Note: the PDK is modified. The flow below ran on IHP SG13G2 with a modified .lib file, in which the cells' delays, pin capacitances and power were randomly rescaled. The results are therefore not those of the original IHP SG13G2. The other PDK files (.lef, .gds, wire RC) are unchanged.

### src/rtl/multicycle_ctrl_pkg.sv
// Shared types and constants for the multicycle RISC-V control unit.
// States, select encodings, opcode classes and the TYPE_* opcode values.
package riscv_ctrl_pkg;

    typedef enum logic [2:0] {
        S_FETCH,
        S_DECODE,
        S_EXEC,
        S_MEM,
        S_WB,
        S_HALT
    } state_t;

    typedef enum logic [3:0] {
        CLS_R,
        CLS_I,
        CLS_LOAD,
        CLS_S,
        CLS_SB,
        CLS_LUI,
        CLS_AUIPC,
        CLS_JAL,
        CLS_JALR,
        CLS_ILL
    } op_cls_t;

    typedef enum logic {
        PC_SEL_PC4 = 1'b0,
        PC_SEL_ALU = 1'b1
    } pc_sel_t;

    typedef enum logic [1:0] {
        WB_ALU = 2'b00,
        WB_MEM = 2'b01,
        WB_PC4 = 2'b10
    } wb_sel_t;

    localparam logic [6:0] TYPE_R     = 7'b0110011;
    localparam logic [6:0] TYPE_I     = 7'b0010011;
    localparam logic [6:0] TYPE_LOAD  = 7'b0000011;
    localparam logic [6:0] TYPE_S     = 7'b0100011;
    localparam logic [6:0] TYPE_SB    = 7'b1100011;
    localparam logic [6:0] TYPE_LUI   = 7'b0110111;
    localparam logic [6:0] TYPE_AUIPC = 7'b0010111;
    localparam logic [6:0] TYPE_JAL   = 7'b1101111;
    localparam logic [6:0] TYPE_JALR  = 7'b1100111;

endpackage

### src/rtl/multicycle_ctrl_if.sv
// Control bundle between the multicycle controller and its datapath.
// master = controller side, slave = datapath/memory side.
interface multicycle_ctrl_if;
    import riscv_ctrl_pkg::*;

    logic [6:0]  opcode;
    logic        mem_ready;
    logic        branch_taken;
    logic        mem_req;
    logic        mem_we;
    logic        ir_we;
    logic        reg_we;
    logic        pc_we;
    pc_sel_t     pc_sel;
    wb_sel_t     wb_sel;
    logic        halted;
    logic [31:0] instret;

    modport master (
        input  opcode, mem_ready, branch_taken,
        output mem_req, mem_we, ir_we, reg_we, pc_we,
        output pc_sel, wb_sel, halted, instret
    );

    modport slave (
        output opcode, mem_ready, branch_taken,
        input  mem_req, mem_we, ir_we, reg_we, pc_we,
        input  pc_sel, wb_sel, halted, instret
    );

endinterface

### src/rtl/multicycle_ctrl_op_class.sv
// Opcode classifier: maps inst[6:0] to an instruction class.
// Unknown opcodes report CLS_ILL with o_legal low.
module op_class
    import riscv_ctrl_pkg::*;
(
    input  logic [6:0] i_opcode,
    output op_cls_t    o_cls,
    output logic       o_legal
);

    always_comb begin
        o_cls   = CLS_ILL;
        o_legal = 1'b1;
        unique case (1'b1)
            (i_opcode == TYPE_R):     o_cls = CLS_R;
            (i_opcode == TYPE_I):     o_cls = CLS_I;
            (i_opcode == TYPE_LOAD):  o_cls = CLS_LOAD;
            (i_opcode == TYPE_S):     o_cls = CLS_S;
            (i_opcode == TYPE_SB):    o_cls = CLS_SB;
            (i_opcode == TYPE_LUI):   o_cls = CLS_LUI;
            (i_opcode == TYPE_AUIPC): o_cls = CLS_AUIPC;
            (i_opcode == TYPE_JAL):   o_cls = CLS_JAL;
            (i_opcode == TYPE_JALR):  o_cls = CLS_JALR;
            default:                  o_legal = 1'b0;
        endcase
    end

endmodule

### src/rtl/multicycle_ctrl.sv
// Multicycle RISC-V control FSM: FETCH/DECODE/EXEC/MEM/WB/HALT.
// Enables are gated by rst so an asserted reset drops them at once.
module multicycle_ctrl
    import riscv_ctrl_pkg::*;
(
    input  logic               clk,
    input  logic               rst,
    multicycle_ctrl_if.master  bus
);

    state_t     r_state;
    state_t     w_next;
    logic [6:0] r_op_q;
    logic [31:0] r_instret;

    logic [6:0] w_op_src;
    op_cls_t    w_cls;
    logic       w_legal;

    logic       w_mem_req;
    logic       w_mem_we;
    logic       w_ir_we;
    logic       w_reg_we;
    logic       w_pc_we;
    pc_sel_t    w_pc_sel;
    wb_sel_t    w_wb_sel;
    logic       w_halted;

    // DECODE classifies the live opcode; later states use the latched one.
    assign w_op_src = (r_state == S_DECODE) ? bus.opcode : r_op_q;

    op_class u_op_class (
        .i_opcode (w_op_src),
        .o_cls    (w_cls),
        .o_legal  (w_legal)
    );

    always_ff @(posedge clk or posedge rst) begin
        if (rst) begin
            r_state   <= S_FETCH;
            r_op_q    <= '0;
            r_instret <= '0;
        end else begin
            r_state <= w_next;
            if (r_state == S_DECODE)
                r_op_q <= bus.opcode;
            if (w_pc_we)
                r_instret <= r_instret + 32'd1;
        end
    end

    always_comb begin
        w_next    = r_state;
        w_mem_req = 1'b0;
        w_mem_we  = 1'b0;
        w_ir_we   = 1'b0;
        w_reg_we  = 1'b0;
        w_pc_we   = 1'b0;
        w_pc_sel  = PC_SEL_PC4;
        w_wb_sel  = WB_ALU;
        w_halted  = 1'b0;
        unique case (r_state)
            S_FETCH: begin
                w_mem_req = 1'b1;
                if (bus.mem_ready) begin
                    w_ir_we = 1'b1;
                    w_next  = S_DECODE;
                end
            end
            S_DECODE: begin
                w_next = w_legal ? S_EXEC : S_HALT;
            end
            S_EXEC: begin
                unique case (w_cls)
                    CLS_LOAD, CLS_S: w_next = S_MEM;
                    CLS_SB: begin
                        w_pc_we  = 1'b1;
                        w_pc_sel = pc_sel_t'(bus.branch_taken);
                        w_next   = S_FETCH;
                    end
                    default: w_next = S_WB;
                endcase
            end
            S_MEM: begin
                w_mem_req = 1'b1;
                w_mem_we  = (w_cls == CLS_S);
                if (bus.mem_ready) begin
                    if (w_cls == CLS_S) begin
                        w_pc_we = 1'b1;
                        w_next  = S_FETCH;
                    end else begin
                        w_next  = S_WB;
                    end
                end
            end
            S_WB: begin
                w_reg_we = 1'b1;
                w_pc_we  = 1'b1;
                w_next   = S_FETCH;
                if (w_cls == CLS_LOAD)
                    w_wb_sel = WB_MEM;
                else if (w_cls == CLS_JAL || w_cls == CLS_JALR) begin
                    w_wb_sel = WB_PC4;
                    w_pc_sel = PC_SEL_ALU;
                end
            end
            S_HALT: w_halted = 1'b1;
            default: w_next = S_FETCH;
        endcase
        if (rst) begin
            w_mem_req = 1'b0;
            w_mem_we  = 1'b0;
            w_ir_we   = 1'b0;
            w_reg_we  = 1'b0;
            w_pc_we   = 1'b0;
            w_halted  = 1'b0;
        end
    end

    assign bus.mem_req = w_mem_req;
    assign bus.mem_we  = w_mem_we;
    assign bus.ir_we   = w_ir_we;
    assign bus.reg_we  = w_reg_we;
    assign bus.pc_we   = w_pc_we;
    assign bus.pc_sel  = w_pc_sel;
    assign bus.wb_sel  = w_wb_sel;
    assign bus.halted  = w_halted;
    assign bus.instret = r_instret;

endmodule

### src/flat_wrapper.sv
// flat-port wrapper written by rule: the top's interface ports become plain ports
module multicycle_ctrl_flat import riscv_ctrl_pkg::*;
  (clk, rst, bus_opcode, bus_mem_ready, bus_branch_taken, bus_mem_req, bus_mem_we, bus_ir_we, bus_reg_we, bus_pc_we, bus_pc_sel, bus_wb_sel, bus_halted, bus_instret);
  multicycle_ctrl_if bus_i ();
  input  logic clk;
  input  logic rst;
  input wire logic [$bits(bus_i.opcode)-1:0] bus_opcode;
  input wire logic [$bits(bus_i.mem_ready)-1:0] bus_mem_ready;
  input wire logic [$bits(bus_i.branch_taken)-1:0] bus_branch_taken;
  output wire logic [$bits(bus_i.mem_req)-1:0] bus_mem_req;
  output wire logic [$bits(bus_i.mem_we)-1:0] bus_mem_we;
  output wire logic [$bits(bus_i.ir_we)-1:0] bus_ir_we;
  output wire logic [$bits(bus_i.reg_we)-1:0] bus_reg_we;
  output wire logic [$bits(bus_i.pc_we)-1:0] bus_pc_we;
  output wire logic [$bits(bus_i.pc_sel)-1:0] bus_pc_sel;
  output wire logic [$bits(bus_i.wb_sel)-1:0] bus_wb_sel;
  output wire logic [$bits(bus_i.halted)-1:0] bus_halted;
  output wire logic [$bits(bus_i.instret)-1:0] bus_instret;
  assign bus_i.opcode = bus_opcode;
  assign bus_i.mem_ready = bus_mem_ready;
  assign bus_i.branch_taken = bus_branch_taken;
  assign bus_mem_req = bus_i.mem_req;
  assign bus_mem_we = bus_i.mem_we;
  assign bus_ir_we = bus_i.ir_we;
  assign bus_reg_we = bus_i.reg_we;
  assign bus_pc_we = bus_i.pc_we;
  assign bus_pc_sel = bus_i.pc_sel;
  assign bus_wb_sel = bus_i.wb_sel;
  assign bus_halted = bus_i.halted;
  assign bus_instret = bus_i.instret;
  multicycle_ctrl u_core (.clk(clk), .rst(rst), .bus(bus_i));
endmodule
### config.mk
export PLATFORM = ihp-sg13g2
export DESIGN_NAME = multicycle_ctrl_flat
export DESIGN_NICKNAME = d
export VERILOG_FILES = /design/src/rtl/multicycle_ctrl_pkg.sv /design/src/rtl/multicycle_ctrl_if.sv /design/src/rtl/multicycle_ctrl_op_class.sv /design/src/rtl/multicycle_ctrl.sv /design/src/flat_wrapper.sv
export SDC_FILE = /design/constraint.sdc
export NUM_CORES = 1
export LEC_CHECK = 0
export ABC_AREA = 1
export BUFFER_PORTS_ARGS = -buffer_cell sg13g2_buf_4
export CORE_AREA = 35 35 162 165
export CTS_CLUSTER_SIZE = 5
export DETAILED_ROUTE_END_ITERATION = 8
export DIE_AREA = 0 0 197 200
export LIB_FILES = /design/modified/sg13g2_stdcell_typ_1p20V_25C.lib
export PLACE_DENSITY = 0.38
export SLEW_MARGIN = 40
export SYNTH_ARGS = -nofsm -noshare
export SYNTH_HDL_FRONTEND = slang
export SYNTH_SLANG_ARGS = --single-unit
export TNS_END_PERCENT = 20
### constraint.sdc
create_clock -name clk -period 1.7 [get_ports clk]
set_input_delay 0.085 -clock clk [delete_from_list [all_inputs] [get_ports clk]]
set_output_delay 0.085 -clock clk [all_outputs]
set_load 0.01 [all_outputs]
### ihp-sg13g2_excerpts/config.mk
# From ihp-sg13g2/config.mk (excerpt)
# A value set with ?= is a default, which the design's own settings replace.
export DONT_USE_CELLS += \
sg13g2_lgcp_1 \
sg13g2_sighold \
sg13g2_slgcp_1 \
sg13g2_dfrbp_2
export IO_PLACER_V ?= Metal2
export IO_PLACER_H ?= Metal3
export MIN_ROUTING_LAYER    ?= Metal2
export MAX_ROUTING_LAYER    ?= Metal5
### ihp-sg13g2_excerpts/tech.lef
# From ihp-sg13g2/lef/sg13g2_tech.lef (excerpt)
LAYER Metal1
  TYPE ROUTING ;
  DIRECTION HORIZONTAL ;
  PITCH 0.42 ;
  WIDTH 0.16 ;
END Metal1
LAYER Metal2
  TYPE ROUTING ;
  DIRECTION VERTICAL ;
  PITCH 0.48 ;
  WIDTH 0.20 ;
END Metal2
LAYER Metal3
  TYPE ROUTING ;
  DIRECTION HORIZONTAL ;
  PITCH 0.42 ;
  WIDTH 0.20 ;
END Metal3
LAYER Metal4
  TYPE ROUTING ;
  DIRECTION VERTICAL ;
  PITCH 0.48 ;
  WIDTH 0.20 ;
END Metal4
LAYER Metal5
  TYPE ROUTING ;
  DIRECTION HORIZONTAL ;
  PITCH 0.42 ;
  WIDTH 0.20 ;
END Metal5
# From ihp-sg13g2/lef/sg13g2_stdcell.lef (excerpt)
SITE CoreSite
  CLASS CORE ;
  SIZE 0.48 BY 3.78 ;
END CoreSite
### ihp-sg13g2_excerpts/setRC.tcl
# From ihp-sg13g2/setRC.tcl (excerpt)
# kohm/um and pF/um, for estimates until the routed wires are extracted.
set_layer_rc -layer Metal2 -resistance 2.53519E-03 -capacitance 1.69121E-04
set_layer_rc -layer Metal3 -resistance 1.54329E-03 -capacitance 1.82832E-04
set_layer_rc -layer Metal4 -resistance 6.31424E-04 -capacitance 1.66454E-04
set_layer_rc -layer Metal5 -resistance 6.84051E-04 -capacitance 8.57431E-05
set_wire_rc -signal -resistance 2.07259E-03 -capacitance 1.73072E-04
set_wire_rc -clock -resistance 2.48603E-03 -capacitance 1.44812E-04
### ihp-sg13g2_excerpts/modified/cells.lib
/* Modified .lib (not the original IHP SG13G2 values) */
/* Excerpt of the modified library that the flow read. It holds, for a selection of cell families,
   the type with the most instances after synthesis (run 1). Some cells of the worst setup path
   after synthesis (run 1) are included. Some of that path's arcs have their delay table, with only
   the index points near the path's slews and loads. Where several tables fit an arc's edges, the
   slowest sets its delay; tables that set no delay on this path are left out. The other tables are
   samples, cut to their first index points. Everything else is left out. */
/* /design/modified/sg13g2_stdcell_typ_1p20V_25C.lib (modified) */
library (sg13g2_stdcell_typ_1p20V_25C) {
  delay_model : table_lookup;
  capacitive_load_unit (1,pf);
  leakage_power_unit : "1pW";
  time_unit : "1ns";
  voltage_unit : "1V";
  nom_voltage : 1.2;
  power_lut_template (POWER_7x7ds1) {
    variable_1 : input_transition_time;
    variable_2 : total_output_net_capacitance;
  }
  lu_table_template (TIMING_DELAY_7x7ds1) {
    variable_1 : input_net_transition;
    variable_2 : total_output_net_capacitance;
  }
  power_lut_template (passive_POWER_7x1ds1) {
    variable_1 : input_transition_time;
  }
  cell (sg13g2_a21oi_1) {
    area : 9.072;
    cell_leakage_power : 143.096;
    pin (Y) {
      direction : "output";
      function : "!((A1*A2)+B1)";
      timing () {
        related_pin : "A1";
        timing_sense : negative_unate;
        timing_type : combinational;
        cell_rise (TIMING_DELAY_7x7ds1) {
          index_1 ("0.0186, 0.0966, 0.174");
          index_2 ("0.001, 0.0234");
          values ( \
            "0.0243933, 0.0929256", \
            "0.0377769, 0.109804", \
            "0.045103, 0.123995" \
          );
        }
      }
    }
    pin (A1) {
      direction : "input";
      capacitance : 0.00259197;
    }
    pin (A2) {
      direction : "input";
      capacitance : 0.00262256;
    }
    pin (B1) {
      direction : "input";
      capacitance : 0.00247533;
    }
  }
  cell (sg13g2_and2_1) {
    area : 9.072;
    cell_leakage_power : 235.313;
    pin (X) {
      direction : "output";
      function : "(A*B)";
    }
    pin (A) {
      direction : "input";
      capacitance : 0.00251713;
    }
    pin (B) {
      direction : "input";
      capacitance : 0.00251076;
    }
  }
  cell (sg13g2_and2_2) {
    area : 10.8864;
    pin (X) {
      direction : "output";
      function : "(A*B)";
      timing () {
        related_pin : "A";
        timing_sense : positive_unate;
        timing_type : combinational;
        cell_fall (TIMING_DELAY_7x7ds1) {
          index_1 ("0.0186, 0.0966");
          index_2 ("0.001, 0.0468");
          values ( \
            "0.0543818, 0.104361", \
            "0.0841402, 0.134942" \
          );
        }
      }
    }
    pin (A) {
      direction : "input";
      capacitance : 0.00251325;
    }
    pin (B) {
      direction : "input";
      capacitance : 0.00252769;
    }
  }
  cell (sg13g2_buf_4) {
    area : 14.5152;
    cell_leakage_power : 701.696;
    pin (X) {
      direction : "output";
      function : "A";
      timing () {
        related_pin : "A";
        timing_sense : positive_unate;
        timing_type : combinational;
        cell_fall (TIMING_DELAY_7x7ds1) {
          index_1 ("0.0186, 0.0966");
          index_2 ("0.001, 0.0936");
          values ( \
            "0.0368423, 0.0747211", \
            "0.0589086, 0.0973824" \
          );
        }
      }
    }
    pin (A) {
      direction : "input";
      capacitance : 0.00392428;
    }
  }
  cell (sg13g2_dfrbpq_1) {
    area : 48.9888;
    cell_leakage_power : 893.403;
    pin (Q) {
      direction : "output";
      function : "IQ";
      timing () {
        related_pin : "CLK";
        timing_sense : non_unate;
        timing_type : rising_edge;
        cell_rise (TIMING_DELAY_7x7ds1) {
          index_1 ("0.0186, 0.0966, 0.174");
          index_2 ("0.001, 0.0234");
          values ( \
            "0.0859716, 0.121856", \
            "0.106636, 0.142836", \
            "0.120754, 0.156888" \
          );
        }
      }
    }
    pin (CLK) {
      direction : "input";
      capacitance : 0.00279738;
      internal_power () {
        rise_power (passive_POWER_7x1ds1) {
          index_1 ("0.0186, 0.0966");
          values ( \
            "0.0106049, 0.0102341" \
          );
        }
      }
    }
    pin (D) {
      direction : "input";
      capacitance : 0.00143382;
    }
    pin (RESET_B) {
      direction : "input";
      capacitance : 0.00513753;
    }
    ff (IQ,IQN) {
      clear : "RESET_B'";
      clocked_on : "CLK";
      next_state : "D";
    }
  }
  cell (sg13g2_inv_1) {
    area : 5.4432;
    cell_leakage_power : 94.5048;
    pin (Y) {
      direction : "output";
      function : "!(A)";
      timing () {
        related_pin : "A";
        timing_sense : negative_unate;
        timing_type : combinational;
        cell_rise (TIMING_DELAY_7x7ds1) {
          index_1 ("0.0186, 0.0966");
          index_2 ("0.18, 0.3");
          values ( \
            "0.38863, 0.637119", \
            "0.422661, 0.670658" \
          );
        }
      }
      internal_power () {
        related_pin : "A";
        rise_power (POWER_7x7ds1) {
          index_1 ("0.0186, 0.0966, 0.174");
          index_2 ("0.001, 0.0234, 0.039");
          values ( \
            "0.000956573, 0.00123009, 0.00122633", \
            "0.00095629, 0.00107784, 0.00112613", \
            "0.00107188, 0.00104274, 0.00107192" \
          );
        }
      }
    }
    pin (A) {
      direction : "input";
      capacitance : 0.00252336;
    }
  }
  cell (sg13g2_nand2_1) {
    area : 7.2576;
    cell_leakage_power : 99.1196;
    pin (Y) {
      direction : "output";
      function : "!(A*B)";
      timing () {
        related_pin : "A";
        timing_sense : negative_unate;
        timing_type : combinational;
        cell_fall (TIMING_DELAY_7x7ds1) {
          index_1 ("0.6408, 1.263, 2.5074");
          index_2 ("0.001, 0.0234");
          values ( \
            "0.0963318, 0.302355", \
            "0.127202, 0.407934", \
            "0.170505, 0.549465" \
          );
        }
      }
    }
    pin (A) {
      direction : "input";
      capacitance : 0.00268391;
    }
    pin (B) {
      direction : "input";
      capacitance : 0.00276965;
    }
  }
  cell (sg13g2_nor2_1) {
    area : 7.2576;
    cell_leakage_power : 119.41;
    pin (Y) {
      direction : "output";
      function : "!(A+B)";
    }
    pin (A) {
      direction : "input";
      capacitance : 0.00316231;
    }
    pin (B) {
      direction : "input";
      capacitance : 0.00303582;
    }
  }
  cell (sg13g2_nor2_2) {
    area : 10.8864;
    pin (Y) {
      direction : "output";
      function : "!(A+B)";
      timing () {
        related_pin : "A";
        timing_sense : negative_unate;
        timing_type : combinational;
        cell_rise (TIMING_DELAY_7x7ds1) {
          index_1 ("0.0186, 0.0966");
          index_2 ("0.001, 0.0234");
          values ( \
            "0.0338794, 0.0913346", \
            "0.0539462, 0.117732" \
          );
        }
      }
    }
    pin (A) {
      direction : "input";
      capacitance : 0.00603545;
    }
    pin (B) {
      direction : "input";
      capacitance : 0.00582849;
    }
  }
  cell (sg13g2_o21ai_1) {
    area : 9.072;
    cell_leakage_power : 292.538;
    pin (Y) {
      direction : "output";
      function : "!((A1+A2)*B1)";
      timing () {
        related_pin : "A1";
        timing_sense : negative_unate;
        timing_type : combinational;
        cell_rise (TIMING_DELAY_7x7ds1) {
          index_1 ("0.0186, 0.0966, 0.174");
          index_2 ("0.001, 0.0234");
          values ( \
            "0.0568153, 0.190083", \
            "0.0810461, 0.217627", \
            "0.0968014, 0.2412" \
          );
        }
      }
    }
    pin (A1) {
      direction : "input";
      capacitance : 0.00357384;
    }
    pin (A2) {
      direction : "input";
      capacitance : 0.00354104;
    }
    pin (B1) {
      direction : "input";
      capacitance : 0.00340221;
    }
  }
  cell (sg13g2_or2_1) {
    area : 9.072;
    cell_leakage_power : 201.066;
    pin (X) {
      direction : "output";
      function : "(A+B)";
    }
    pin (A) {
      direction : "input";
      capacitance : 0.00281437;
    }
    pin (B) {
      direction : "input";
      capacitance : 0.00261872;
    }
  }
  cell (sg13g2_or4_1) {
    area : 14.5152;
    pin (X) {
      direction : "output";
      function : "(A+B+C+D)";
      timing () {
        related_pin : "C";
        timing_sense : positive_unate;
        timing_type : combinational;
        cell_fall (TIMING_DELAY_7x7ds1) {
          index_1 ("0.0186, 0.0966, 0.174");
          index_2 ("0.001, 0.0234, 0.039");
          values ( \
            "0.0914309, 0.139082, 0.16207", \
            "0.105526, 0.153529, 0.176422", \
            "0.117277, 0.16575, 0.188671" \
          );
        }
      }
    }
    pin (A) {
      direction : "input";
      capacitance : 0.00295015;
    }
    pin (B) {
      direction : "input";
      capacitance : 0.00284675;
    }
    pin (C) {
      direction : "input";
      capacitance : 0.0028094;
    }
    pin (D) {
      direction : "input";
      capacitance : 0.00271581;
    }
  }
  cell (sg13g2_xnor2_1) {
    area : 14.5152;
    cell_leakage_power : 288.255;
    pin (Y) {
      direction : "output";
      function : "!(A^B)";
      timing () {
        related_pin : "B";
        timing_sense : positive_unate;
        timing_type : combinational;
        when : "A";
        cell_fall (TIMING_DELAY_7x7ds1) {
          index_1 ("0.0186, 0.0966");
          index_2 ("0.001, 0.0234");
          values ( \
            "0.0517967, 0.117497", \
            "0.0748498, 0.142287" \
          );
        }
      }
      internal_power () {
        related_pin : "B";
        rise_power (POWER_7x7ds1) {
          index_1 ("0.0186, 0.0966, 0.174");
          index_2 ("0.001, 0.0234");
          values ( \
            "0.00588645, 0.00586198", \
            "0.00563693, 0.00575359", \
            "0.00564106, 0.0057639" \
          );
        }
      }
    }
    pin (A) {
      direction : "input";
      capacitance : 0.00618397;
    }
    pin (B) {
      direction : "input";
      capacitance : 0.00559714;
    }
  }
}
# results with the modified .lib
# [Word level (Yosys, flattened, before mapping)]
# Cells that the tools add are included.
[word_totals] ff_bits=42 in_bits=11 output_inout_bits=41 word_cells=64
[op_classes] add_sub_neg=1 n_eq_ne=21 n_mux=32 n_bitwise=1 n_reduce_logical=6
[ops] cell="4-bit case mux with 9 select lines" n=1
[ops] cell="32-bit by 1-bit adder with 32-bit output, second input constant" n=1
[ops] cell="7-bit by 6-bit == test with 1-bit output, second input constant" n=3
[ops] cell="7-bit == test, second input constant" n=3
[ops] cell="1-bit two-way mux" n=19
[ops] cell="3-bit case mux with 5 select lines" n=1
[ops] cell="7-bit by 5-bit == test with 1-bit output, second input constant" n=2
[ops] cell="3-bit two-way mux" n=4
[ops] cell="9-bit OR reduction" n=1
[ops] cell="4-bit by 2-bit == test with 1-bit output, second input constant" n=2
[ops] cell="4-bit by 3-bit == test with 1-bit output, second input constant" n=2
[ops] cell="7-bit by 2-bit == test with 1-bit output, second input constant" n=1
[ops] cell="7-bit two-way mux" n=1
[ops] cell="3-bit by 2-bit == test with 1-bit output, second input constant" n=2
[ops] cell="3-bit == test, second input constant" n=2
[ops] cell="2-bit two-way mux" n=3
[ops] cell="3-bit case mux with 2 select lines" n=1
[ops] cell="4-bit == test, second input constant" n=1
[ops] cell="2-bit != test, second input constant" n=2
[ops] cell="2-bit OR reduction" n=2
[ops] cell="3-bit by 1-bit == test with 1-bit output, second input constant" n=1
[ops] cell="3-bit zero test" n=1
[ops] cell="1-bit case mux with 3 select lines" n=1
[ops] cell="3-bit AND reduction" n=1
[ops] cell="other kinds (3)" n=3

# [Depth between registers and ports, before layout]
# Gate-level depths: netlist (run 1).
[logic_depth] depth_word=9 depth_mapped=15 ltp_nobuf=15

# [Cells and area by module]
# A second synthesis (run 1) with hierarchy kept.
[hier_totals] hier_cells=251 hier_area_um2=4004.3
[by_module_without_submodules] mod="multicycle_ctrl" n_inst=1 cells_per_inst=221 area_per_inst_um2=3730.4 seq_area_each_um2=2057.5
[by_module_without_submodules] mod="op_class" n_inst=1 cells_per_inst=30 area_per_inst_um2=274.0 seq_area_each_um2=0.0

# [Least setup slack after synthesis (run 1)]
# OpenSTA, ideal clock, no wires.
[synth_path] kind="input port to flip-flop" from="in rst" to="reg u_core.r_instret[20] (netlist: u_core.bus.instret[20])" setup_ns=0.065 arrival_ns=1.171 required_ns=1.635 slack_ns=0.463 stages=8 n_path_buf=1 path_cell_list="inv_1 > nand2_1 > or4_1 > and2_2 > buf_4 > nor2_2 > nand3b_1 > xnor2_1"
[synth_between] elab_chain_cells=1
[synth_rtl] item="start, declared" line="flat_wrapper.sv:6" text="input logic rst;"
[synth_rtl] item="1-bit two-way mux" line="multicycle_ctrl.sv:110" text="if (rst) begin"
[synth_rtl] item="end signal, assigned" line="multicycle_ctrl.sv:48" text="r_instret <= r_instret + 32'd1;"
[synth_rtl] item="end, declared" line="multicycle_ctrl.sv:14" text="logic [31:0] r_instret;"
# Every way passes these cells.
# A chain may end at the register's enable or synchronous reset.

# [Final worst setup path (run 1)]
[layout_path] from="reg u_core.r_state[0]" to="out bus_pc_we"
[layout_between] elab_chain_cells=9 word_cells_on_any_way=22 classes_between="15 x eq/ne; 7 x mux"
[layout_rtl] item="start, declared" line="multicycle_ctrl.sv:11" text="state_t r_state;"
[layout_rtl] item="start signal, assigned" line="multicycle_ctrl.sv:44" text="r_state <= w_next;"
[layout_rtl] item="3-bit by 1-bit == test with 1-bit output" line="multicycle_ctrl.sv:30" text="assign w_op_src = (r_state == S_DECODE) ? bus.opcode : r_op_q;"
[layout_rtl] item="7-bit two-way mux" line="multicycle_ctrl.sv:30"
[layout_rtl] item="7-bit == test (tied with other cells)" line="multicycle_ctrl_op_class.sv:23" text="(i_opcode == TYPE_JALR): o_cls = CLS_JALR;"
[layout_rtl] item="4-bit case mux with 9 select lines" line="multicycle_ctrl_op_class.sv:14" text="unique case (1'b1)"
[layout_rtl] item="4-bit by 2-bit == test with 1-bit output" line="multicycle_ctrl.sv:88" text="if (w_cls == CLS_S) begin"
[layout_rtl] item="1-bit two-way mux" line="multicycle_ctrl.sv:88"
[layout_rtl] item="1-bit two-way mux" line="multicycle_ctrl.sv:87" text="if (bus.mem_ready) begin"
[layout_rtl] item="1-bit case mux with 3 select lines *" line="multicycle_ctrl.sv:62" text="unique case (r_state)"
[layout_rtl] item="1-bit two-way mux *" line="multicycle_ctrl.sv:110"
[layout_rtl] item="end, declared" line="flat_wrapper.sv:14" text="output wire logic [$bits(bus_i.pc_we)-1:0] bus_pc_we;"
# Every way passes the cells marked *; elsewhere a longest branch is shown, timed or not.

# [The excerpt's cells in the synthesized netlist (run 1)]
[synth_cell_usage] lib_cell="inv_1" n=50 total_area_um2=272.2
[synth_cell_usage] lib_cell="dfrbpq_1" n=42 total_area_um2=2057.5
[synth_cell_usage] lib_cell="a21oi_1" n=25 total_area_um2=226.8
[synth_cell_usage] lib_cell="xnor2_1" n=17 total_area_um2=246.8
[synth_cell_usage] lib_cell="nor2_1" n=17 total_area_um2=123.4
[synth_cell_usage] lib_cell="nand2_1" n=15 total_area_um2=108.9
[synth_cell_usage] lib_cell="or2_1" n=4 total_area_um2=36.3
[synth_cell_usage] lib_cell="or4_1" n=2 total_area_um2=29.0
[synth_cell_usage] lib_cell="nor2_2" n=2 total_area_um2=21.8
[synth_cell_usage] lib_cell="and2_1" n=2 total_area_um2=18.1
[synth_cell_usage] lib_cell="buf_4" n=1 total_area_um2=14.5
[synth_cell_usage] lib_cell="and2_2" n=1 total_area_um2=10.9
[synth_cell_usage] lib_cell="o21ai_1" n=1 total_area_um2=9.1
[synth_cell_usage] lib_cell="types not in the excerpt (19)" n=67 total_area_um2=733.0
[synth_cell_usage] lib_cell="all cells" n=246 total_area_um2=3908.2

# [Slew, load and delay along the worst setup path after synthesis (run 1)]
# OpenSTA, ideal clock, no wires.
[synth_launch] kind="input port to flip-flop" input_arrival_ns=0.0850
[synth_arcs] lib_cell="inv_1" pins="A -> Y" edges="fall -> rise" input_slew_ns=0.0000 output_load_pF=0.2215 arc_delay_ns=0.4665 t_out_ns=0.5515
[synth_arcs] lib_cell="nand2_1" pins="A -> Y" edges="rise -> fall" input_slew_ns=0.6721 output_load_pF=0.0059 arc_delay_ns=0.1442 t_out_ns=0.6956
[synth_arcs] lib_cell="or4_1" pins="C -> X" edges="fall -> fall" input_slew_ns=0.1218 output_load_pF=0.0076 arc_delay_ns=0.1234 t_out_ns=0.8191
[synth_arcs] lib_cell="and2_2" pins="A -> X" edges="fall -> fall" input_slew_ns=0.0316 output_load_pF=0.0120 arc_delay_ns=0.0713 t_out_ns=0.8904
[synth_arcs] lib_cell="buf_4" pins="A -> X" edges="fall -> fall" input_slew_ns=0.0268 output_load_pF=0.0382 arc_delay_ns=0.0544 t_out_ns=0.9448
[synth_arcs] lib_cell="nor2_2" pins="A -> Y" edges="fall -> rise" input_slew_ns=0.0257 output_load_pF=0.0140 arc_delay_ns=0.0695 t_out_ns=1.0143
[synth_arcs] lib_cell="nand3b_1" pins="B -> Y" edges="rise -> fall" input_slew_ns=0.0654 output_load_pF=0.0056 arc_delay_ns=0.0890 t_out_ns=1.1033
[synth_arcs] lib_cell="xnor2_1" pins="B -> Y" edges="fall -> fall" input_slew_ns=0.0687 output_load_pF=0.0014 arc_delay_ns=0.0679 t_out_ns=1.1712
[synth_path_end] arrival_ns=1.1712 required_ns=1.6346 slack_ns=0.4633

# results with the modified .lib
==> out/metrics.cfg, run 1 <==
[place]
io_buffers = 51
placed_area_um2 = 4700
dpl.cell_count = 305
gp_congestion = 0.508
dp_hpwl_mm = 7.01

[cts]
root_buffer = buf_4
tritoncts = done
numCtsBuffers = 9
htree_levels = 3
cts_sinks = 42
clockBufferDepth = 2
hold_buffers = 0
clk_latency_ns = 0.13
clkTransAtPathRegs_ns = 0.03
cts_setup_buffers = 0
cts_resized = 0

[synthesis]
syn_inst = 246
ys_warn_count = 1
synthFlopType = dfrbpq_1
syn-mean-instance-area_um2 = 15.9
yosysTopAreaCellShare_pct = 52.6
synth.net_count = 257
netlist_area_um2 = 3910
synth_common_cells = inv_1, dfrbpq_1, a21oi_1, nor2_1, xnor2_1
yosysUniqueCellTypes = 32
yosysTopAreaCell = dfrbpq_1
yosysSeqAreaShare_pct = 52.6
synth_seq_cells = 42
yosysMostFrequentCell = inv_1
synth.area.top_cells = dfrbpq_1, inv_1, xnor2_1, a21oi_1, nor3_1

[min_path]
min_path_cells = 2
hp-class = primary input to flip-flop
min_delay_worst_endpoint = u_core.r_state[1]
worstHoldStart = bus_mem_ready

[drt]
wl_metal3_mm = 4.65
ant_nets = 0
drt_wl_total_mm = 8.57
top_layer_used = Metal4
drt_iter0_markers = 25
remaining_drc_errors = 0
drt_pre_antenna_iters = 4
dr_wl_metal4_um = 12
vias_per_cell = 5.46
wl_per_cell_um = 26.8
wirelength_metal2_mm = 3.91
via_count = 1746

[sta]
final-setup-viol-count = 0
setup_tns_ns = 0
finalHoldViolCount = 0
maxSlewHeadroom_pct = 88.9
fin_crit_ns = 1.30
rsz0062_at_grt = no
worstMarginPinSlew_ns = 0.278
drv_fanout = 0
final-max-slew-violation-count = 0
hold_slack_ns = 0.0610
fin_worst_skew_ns = 0.00225
max_freq_mhz = 770
fin_crit_sh_pct = 76.4

[global_route]
antenna_found_initial = 0
grt_max_degree = 9
track_usage_pct = 3.02
grt_pass1_wl_mm = 13.1
grt_pass1_vias = 1964
gr-total-overflow = 0

[critical_path]
start_kind = flip-flop
worstSetupPathType = flip-flop to output pin
r2r_slack_ns = 0.42
worstPathMaxFanout = 8
critPathCaptureType = output pin
r2r_start = u_core.r_state[0]
reg2regPathDepth = 15
arrival_ns = 1.21
required_ns = 1.62
r2r_end = u_core.bus.instret[8]

[final_layout]
area_delta_synth_final_pct = 25.0
layout-drive-gt1-share_pct = 26.6
final_util_pct = 30.9
layout.cells.non_filler = 320
fin_nets = 327
fill_cells = 1090
postLayoutCellArea_um2 = 4880
antennaDiodeCount = 0

[floorplanning]
fp.dieH_um = 200
start_util_pct = 24.7
core_area_um2 = 15800
io_pins = 52
die-area_um2 = 39400
nWellTaps = 0
die_w_um = 197
rows = 33

[power]
powerDensity_nw_per_um2 = 511
ir_worst_vdd_v = 0.00711
leakage_nw = 1630

[flow_run]
maxCapViolCount = 0

[outcome]
status = completed

[worst max path at each step]
stage | from | to | depth (start not counted)
2_1_floorplan | rst | u_core.bus.instret[20] | 8
3_3_place_gp | u_core.r_state[0] | u_core.bus.instret[8] | 15
3_5_place_dp | u_core.r_state[0] | u_core.bus.instret[8] | 15
4_1_cts | u_core.r_state[0] | bus_pc_we | 13
5_1_grt | u_core.r_state[0] | bus_pc_we | 13
6_report | u_core.r_state[0] | bus_pc_we | 13
[metal layers]
metal / vias to the layer above / GRT usage [%]
Metal3: 4 / 5.90
Metal5: - / 0
Metal2: 775 / 6.17
Metal4: 0 / 0
Metal1: 967 / -
[stage by stage]
step	total power, mW	setup slack [ns]
2_1_floorplan	1.91	0.463
3_3_place_gp	2.14	0.386
3_5_place_dp	2.13	0.399
4_1_cts	2.55	0.357
5_1_grt	2.68	0.225
6_report	2.50	0.401
[worst max-delay path, cell delays in order (launching register included)]
cell and delay (ns):
dfrbpq_1 0.13, inv_4 0.03, nor3_2 0.12, buf_1 0.11
a21oi_2 0.04, a21oi_2 0.04, nand2_1 0.07, nor2_1 0.10
a21oi_1 0.04, or2_1 0.06, and2_2 0.09, buf_1 0.09
inv_1 0.09, buf_4 0.07
[state kept, by name, summed over array words and instances, names as in the netlist]
register            cells
u_core.bus.instret     32
u_core.r_op_q           7
u_core.r_state          3
[cells in the final DEF (no fill, tap or decap), types with 9 or more instances in the layout]
cell type | Yosys | layout
nor2_1 | 17 | 17
nand3_1 | 12 | 12
inv_1 | 50 | 50
xnor2_1 | 17 | 17
buf_1 | 0 | 9
dfrbpq_1 | 42 | 42
a21oi_1 | 25 | 25
buf_4 | 1 | 60
nor3_1 | 14 | 14
nand2_1 | 15 | 15
[power by group]
| part | internal (mW) | switching [mW] |
|---|---|---|
| Sequential | 1.48 | 0.0702 |
| Combinational | 0.178 | 0.370 |
| Clock | 0.158 | 0.238 |
| Total | 1.82 | 0.678 |
[cell type report]
type | instances | area [um2] | area share, %
Multi-Input combinational cell | 150 | 1540 | 31.5
Clock buffer | 15 | 185 | 3.79
Sequential cell | 42 | 2060 | 42.1
Inverter | 53 | 298 | 6.09
Timing Repair Buffer | 60 | 806 | 16.5
[kinds of logic after synthesis]
family	synth area share, %
AO/OA/AOI/OAI	8.87
buffers and inverters	7.99
XOR/XNOR	8.54
AND/OR/NAND/NOR	22.0
flip-flops	52.6
No activity file was read; power rests on OpenSTA's default activity.
==> run 2, diff against run 1 <==
Clock period 1.7 ns to 1.2 ns, I/O delays scaled along.
# results with the modified .lib
==> run 2 against run 1 <==
Net effect: wire length rose by 3.0%; hold slack lost 0.022 ns; power grew 45%; sequential power increased by 41%; count of clock-buffer cells in the layout stayed put; critical path type is now flip-flop to flip-flop; largest cell class unchanged.
==> out/metrics.cfg, run 2 (synthesis results as in run 1) <==
[power]
leakage_nw = 1600
pwr-share-clk_pct = 15.8
netSwitchingFraction_pct = 27.9
p_int_mw = 2.62
powerDensity_nw_per_um2 = 712
comb_power_share_pct = 24.1
sequentialPowerShare_pct = 60.1
fin_total_pwr_mw = 3.63
p_switching_mw = 1.01
ir_worst_vdd_v = 0.00674

[drt]
wirelength_metal2_mm = 4.43
vias_per_cell = 5.29
drt_iter0_markers = 45
dr_wl_metal4_um = 14
drt_wl_total_mm = 8.83
ant_nets = 0
wl_metal3_mm = 4.39
drt_pre_antenna_iters = 4
wl_per_cell_um = 25.7
remaining_drc_errors = 0
via_count = 1820

[critical_path]
required_ns = 1.26
r2r_slack_ns = 0.09
arrival_ns = 1.18
r2r_end = u_core.bus.instret[20]
reg2regPathDepth = 11
r2r_start = u_core.r_state[0]
critPathCaptureType = flip-flop
worstSetupPathType = flip-flop to flip-flop
worstPathMaxFanout = 6
start_kind = flip-flop

[sta]
finalWorstSetupSlack_ns = 0.0852
fin_worst_skew_ns = 0.00680
fin_crit_ns = 1.11
maxSlewHeadroom_pct = 93.3
worstMarginPinSlew_ns = 0.168
max_freq_mhz = 897
final-max-slew-violation-count = 0
finalHoldViolCount = 0
final-setup-viol-count = 0
fin_crit_sh_pct = 92.9
hold_slack_ns = 0.0392
setup_tns_ns = 0
drv_fanout = 0

[floorplanning]
core_area_um2 = 15800
die_w_um = 197
die-area_um2 = 39400
rows = 33
start_util_pct = 24.7
io_pins = 52
fp.dieH_um = 200
nWellTaps = 0

[final_layout]
antennaDiodeCount = 0
layout-drive-gt1-share_pct = 28.5
final_common_cell = buf_4
largest_register_ffs = 32
area_delta_synth_final_pct = 30.5
fill_cells = 1080
postLayoutCellArea_um2 = 5100
final_cell_mix = buf_4, inv_1, dfrbpq_1, buf_1, a21oi_1
fin_nets = 351

[place]
dp_hpwl_mm = 7.17
io_buffers = 51
pre_cts_ws_ns = 0.0381
placed_area_um2 = 4830
gp_congestion = 0.508

[outcome]
status = completed

[cts]
htree_levels = 3
cts_sinks = 42
clockBufferDepth = 2
tritoncts = done
root_buffer = buf_4
clk_latency_ns = 0.13
numCtsBuffers = 9
clkTransAtPathRegs_ns = 0.03
hold_buffers = 0

[global_route]
track_usage_pct = 3.11
antenna_found_initial = 0
grt_pass1_vias = 2035
grt_max_degree = 9
gr-total-overflow = 0
grt_pass1_wl_mm = 13.5

[min_path]
hp-class = primary input to flip-flop
min_delay_worst_endpoint = u_core.r_state[1]
worstHoldStart = bus_mem_ready
min_path_cells = 2

[flow_run]
maxCapViolCount = 0

[run 2: cell count changes in the layout (fill, tap and decap cells not counted), sizes merged]
cell  previous run  this run
buf             75        99
[run 2: worst max-delay path by stage]
stage / from / slack, ns / cells past startpoint / endpoint
after floorplan: u_core.r_state[0] / 0.16 / 13 / u_core.bus.instret[20]
after global placement: u_core.bus.instret[2] / 0.06 / 12 / u_core.bus.instret[17]
after detailed placement: u_core.r_state[0] / 0.04 / 13 / u_core.bus.instret[19]
after CTS: u_core.r_state[0] / 0.02 / 13 / u_core.bus.instret[20]
after global routing: u_core.bus.instret[2] / -0.03 / 13 / u_core.bus.instret[20]
final: u_core.r_state[0] / 0.09 / 11 / u_core.bus.instret[20]
[run 2: final cells by class]
cell class / instances / area (um2) / share of cell area, %
Inverter: 53 / 301 / 5.91
Timing Repair Buffer: 84 / 985 / 19.3
Multi-Input combinational cell: 150 / 1570 / 30.7
Clock buffer: 15 / 185 / 3.63
Sequential cell: 42 / 2060 / 40.4
[run 2: power by group through the flow]
stage	Sequential (mW)	Combinational, mW	Clock (mW)
final	2.18	0.876	0.572
after global routing	2.20	1.01	0.666
after CTS	2.18	0.858	0.606
after detailed placement	2.19	0.859	0
after global placement	2.20	0.867	0
after floorplan	2.20	0.505	0
[run 2: routing by layer]
layer	vias to the layer above	GRT usage, %	part of all wire [%]
Metal2	798	6.72	50
Metal5	-	0	0
Metal4	0	0	0.16
Metal3	6	5.80	50
Metal1	1016	-	-
[run 2: timing repair]
item,4_1_cts,5_1_grt
setup buffers,0,6
endpoints found under the setup margin,0,22
resized for setup,0,10
[run 2: worst max-delay path, stage by stage, from the launching register on]
cell	delay, ns
dfrbpq_2	0.11
inv_4	0.02
nor2_2	0.10
nand3_1	0.13
a21oi_2	0.06
nand4_1	0.11
or4_1	0.13
and2_2	0.09
buf_2	0.06
nor2_2	0.07
nand3b_1	0.11
xnor2_1	0.07
[run 2: metrics by stage]
stage / util (%) / instances
after floorplan: - / 246
after global placement: 30.6 / 323
after detailed placement: 30.6 / 323
after CTS: 31.7 / 338
after global routing: 32.3 / 344
final: 32.3 / 344
==> run 3, diff against run 2 <==
Clock period 1.2 ns to 1.4 ns, I/O delays scaled along.
# results with the modified .lib
==> run 3 against run 2 <==
Net effect: power fell by 15%; clock skew fell by 0.0023 ns; global-route usage is essentially flat; die area unchanged; via count is 3.4% lower; sequential share of layout area is 1.2 points higher; critical path depth increased by 2; clock power down 14%; combinational power down 19%; cell area down 3.0%; count of clock-buffer cells in the layout is the same; sequential power is 14% lower; largest power group unchanged.
==> out/metrics.cfg, run 3 (synthesis results as in run 1) <==
[cts]
cts_sinks = 42
hold_buffers = 0
clkTransAtPathRegs_ns = 0.03
root_buffer = buf_4
tritoncts = done
clockBufferDepth = 2
htree_levels = 3
clk_latency_ns = 0.13
numCtsBuffers = 9

[power]
powerDensity_nw_per_um2 = 623
pwr-share-clk_pct = 15.9
sequentialPowerShare_pct = 61.1
ir_worst_vdd_v = 0.00487
fin_total_pwr_mw = 3.08
netSwitchingFraction_pct = 27.7
comb_power_share_pct = 22.9
p_int_mw = 2.23
leakage_nw = 1610
p_switching_uw = 855

[drt]
wirelength_metal2_mm = 4.11
wl_per_cell_um = 26.5
wl_metal3_mm = 4.59
ant_nets = 0
remaining_drc_errors = 0
top_layer_used = Metal4
drt_iter0_markers = 30
drt_wl_total_mm = 8.71
vias_per_cell = 5.36
via_count = 1759
dr_wl_metal4_um = 5
drt_pre_antenna_iters = 3

[place]
dp_hpwl_mm = 7.12
pre_cts_ws_ns = 0.101
io_buffers = 51
gp_congestion = 0.503
dpl.cell_count = 308
placed_area_um2 = 4720

[sta]
fin_worst_skew_ns = 0.00447
max_freq_mhz = 797
setup_tns_ns = 0
final-setup-viol-count = 0
drv_fanout = 0
finalWorstSetupSlack_ns = 0.146
maxSlewHeadroom_pct = 93.2
finalHoldViolCount = 0
rsz0062_at_grt = no
fin_crit_sh_pct = 89.6
final-max-slew-violation-count = 0
hold_slack_ns = 0.0457
worstMarginPinSlew_ns = 0.170
fin_crit_ns = 1.25

[critical_path]
path_common_cell = buf_1
r2r_slack_ns = 0.15
arrival_ns = 1.18
crit_cells = 13
worstPathMaxFanout = 8
r2r_start = u_core.r_state[0]
start_kind = flip-flop
slowest_stage = dfrbpq_1
critPathCaptureType = output pin
cp-endpoint = bus_pc_we
cpPeakStageDelay_ns = 0.13
critical_path.top_delay_family = buffers and inverters
worstSetupPathType = flip-flop to output pin
reg2regPathDepth = 15
path_buf_inv = 6
required_ns = 1.33
crit_path_start = u_core.r_state[0]
path_cells = inv_4, nor3_2, buf_1, nand2_2, a21oi_2, inv_2, nor3_1, a21oi_1, or2_1, and2_2, buf_1, inv_1, buf_4
r2r_end = u_core.bus.instret[8]

[final_layout]
fin_nets = 335
final_cell_mix = buf_4, inv_1, dfrbpq_1, a21oi_1
final_common_cell = buf_4
postLayoutCellArea_um2 = 4940
layout-drive-gt1-share_pct = 26.2
final_util_pct = 31.3
largest_register_ffs = 32
area_delta_synth_final_pct = 26.5
layout.cells.non_filler = 328
antennaDiodeCount = 0

[floorplanning]
fp.dieH_um = 200
io_pins = 52
die_w_um = 197
rows = 33
die-area_um2 = 39400
core_area_um2 = 15800
start_util_pct = 24.7
nWellTaps = 0

[global_route]
grt_max_degree = 9
track_usage_pct = 3.08
grt_pass1_vias = 1982
gr-total-overflow = 0
antenna_found_initial = 0
grt_pass1_wl_mm = 13.4

[outcome]
status = completed

[min_path]
hp-class = primary input to flip-flop
worstHoldStart = bus_mem_ready

[flow_run]
maxCapViolCount = 0

[run 3: cell count changes in the layout (fill, tap and decap cells not counted), sizes merged]
| cell | previous run | this run |
|---|---|---|
| buf | 99 | 83 |
[run 3: worst min path at each step]
stage	end	slack (ns)	depth (start not counted)
floorplan	u_core.r_state[1]	0.13	1
global placement	u_core.r_op_q[4]	0.16	2
detailed placement	u_core.r_op_q[4]	0.16	2
CTS	u_core.r_state[1]	0.04	2
global route	u_core.r_state[1]	0.04	2
finish	u_core.r_state[1]	0.05	2
[run 3: layout make-up]
cell class | instances | area, um2
Clock buffer | 15 | 185
Inverter | 53 | 298
Sequential cell | 42 | 2060
Timing Repair Buffer | 68 | 865
Fill cell | 1103 | 10900
Multi-Input combinational cell | 150 | 1540
[run 3: power groups by stage]
stage	clock (mW)	sequential (mW)	combinational (mW)
floorplan	0	1.89	0.432
global placement	0	1.90	0.705
finish	0.491	1.88	0.706
global route	0.569	1.90	0.817
CTS	0.517	1.89	0.698
detailed placement	0	1.90	0.694
[run 3: repair_timing]
| action | 4_1_cts | 5_1_grt |
|---|---|---|
| endpoints found under the setup margin | 0 | 5 |
| gates resized for setup | 0 | 0 |
| setup buffers | 0 | 5 |
[run 3: routing by layer]
layer   vias up  track usage (%)
Metal2      775             6.32
Metal4        0                0
Metal1      982                -
Metal5        -                0
Metal3        2             6.02
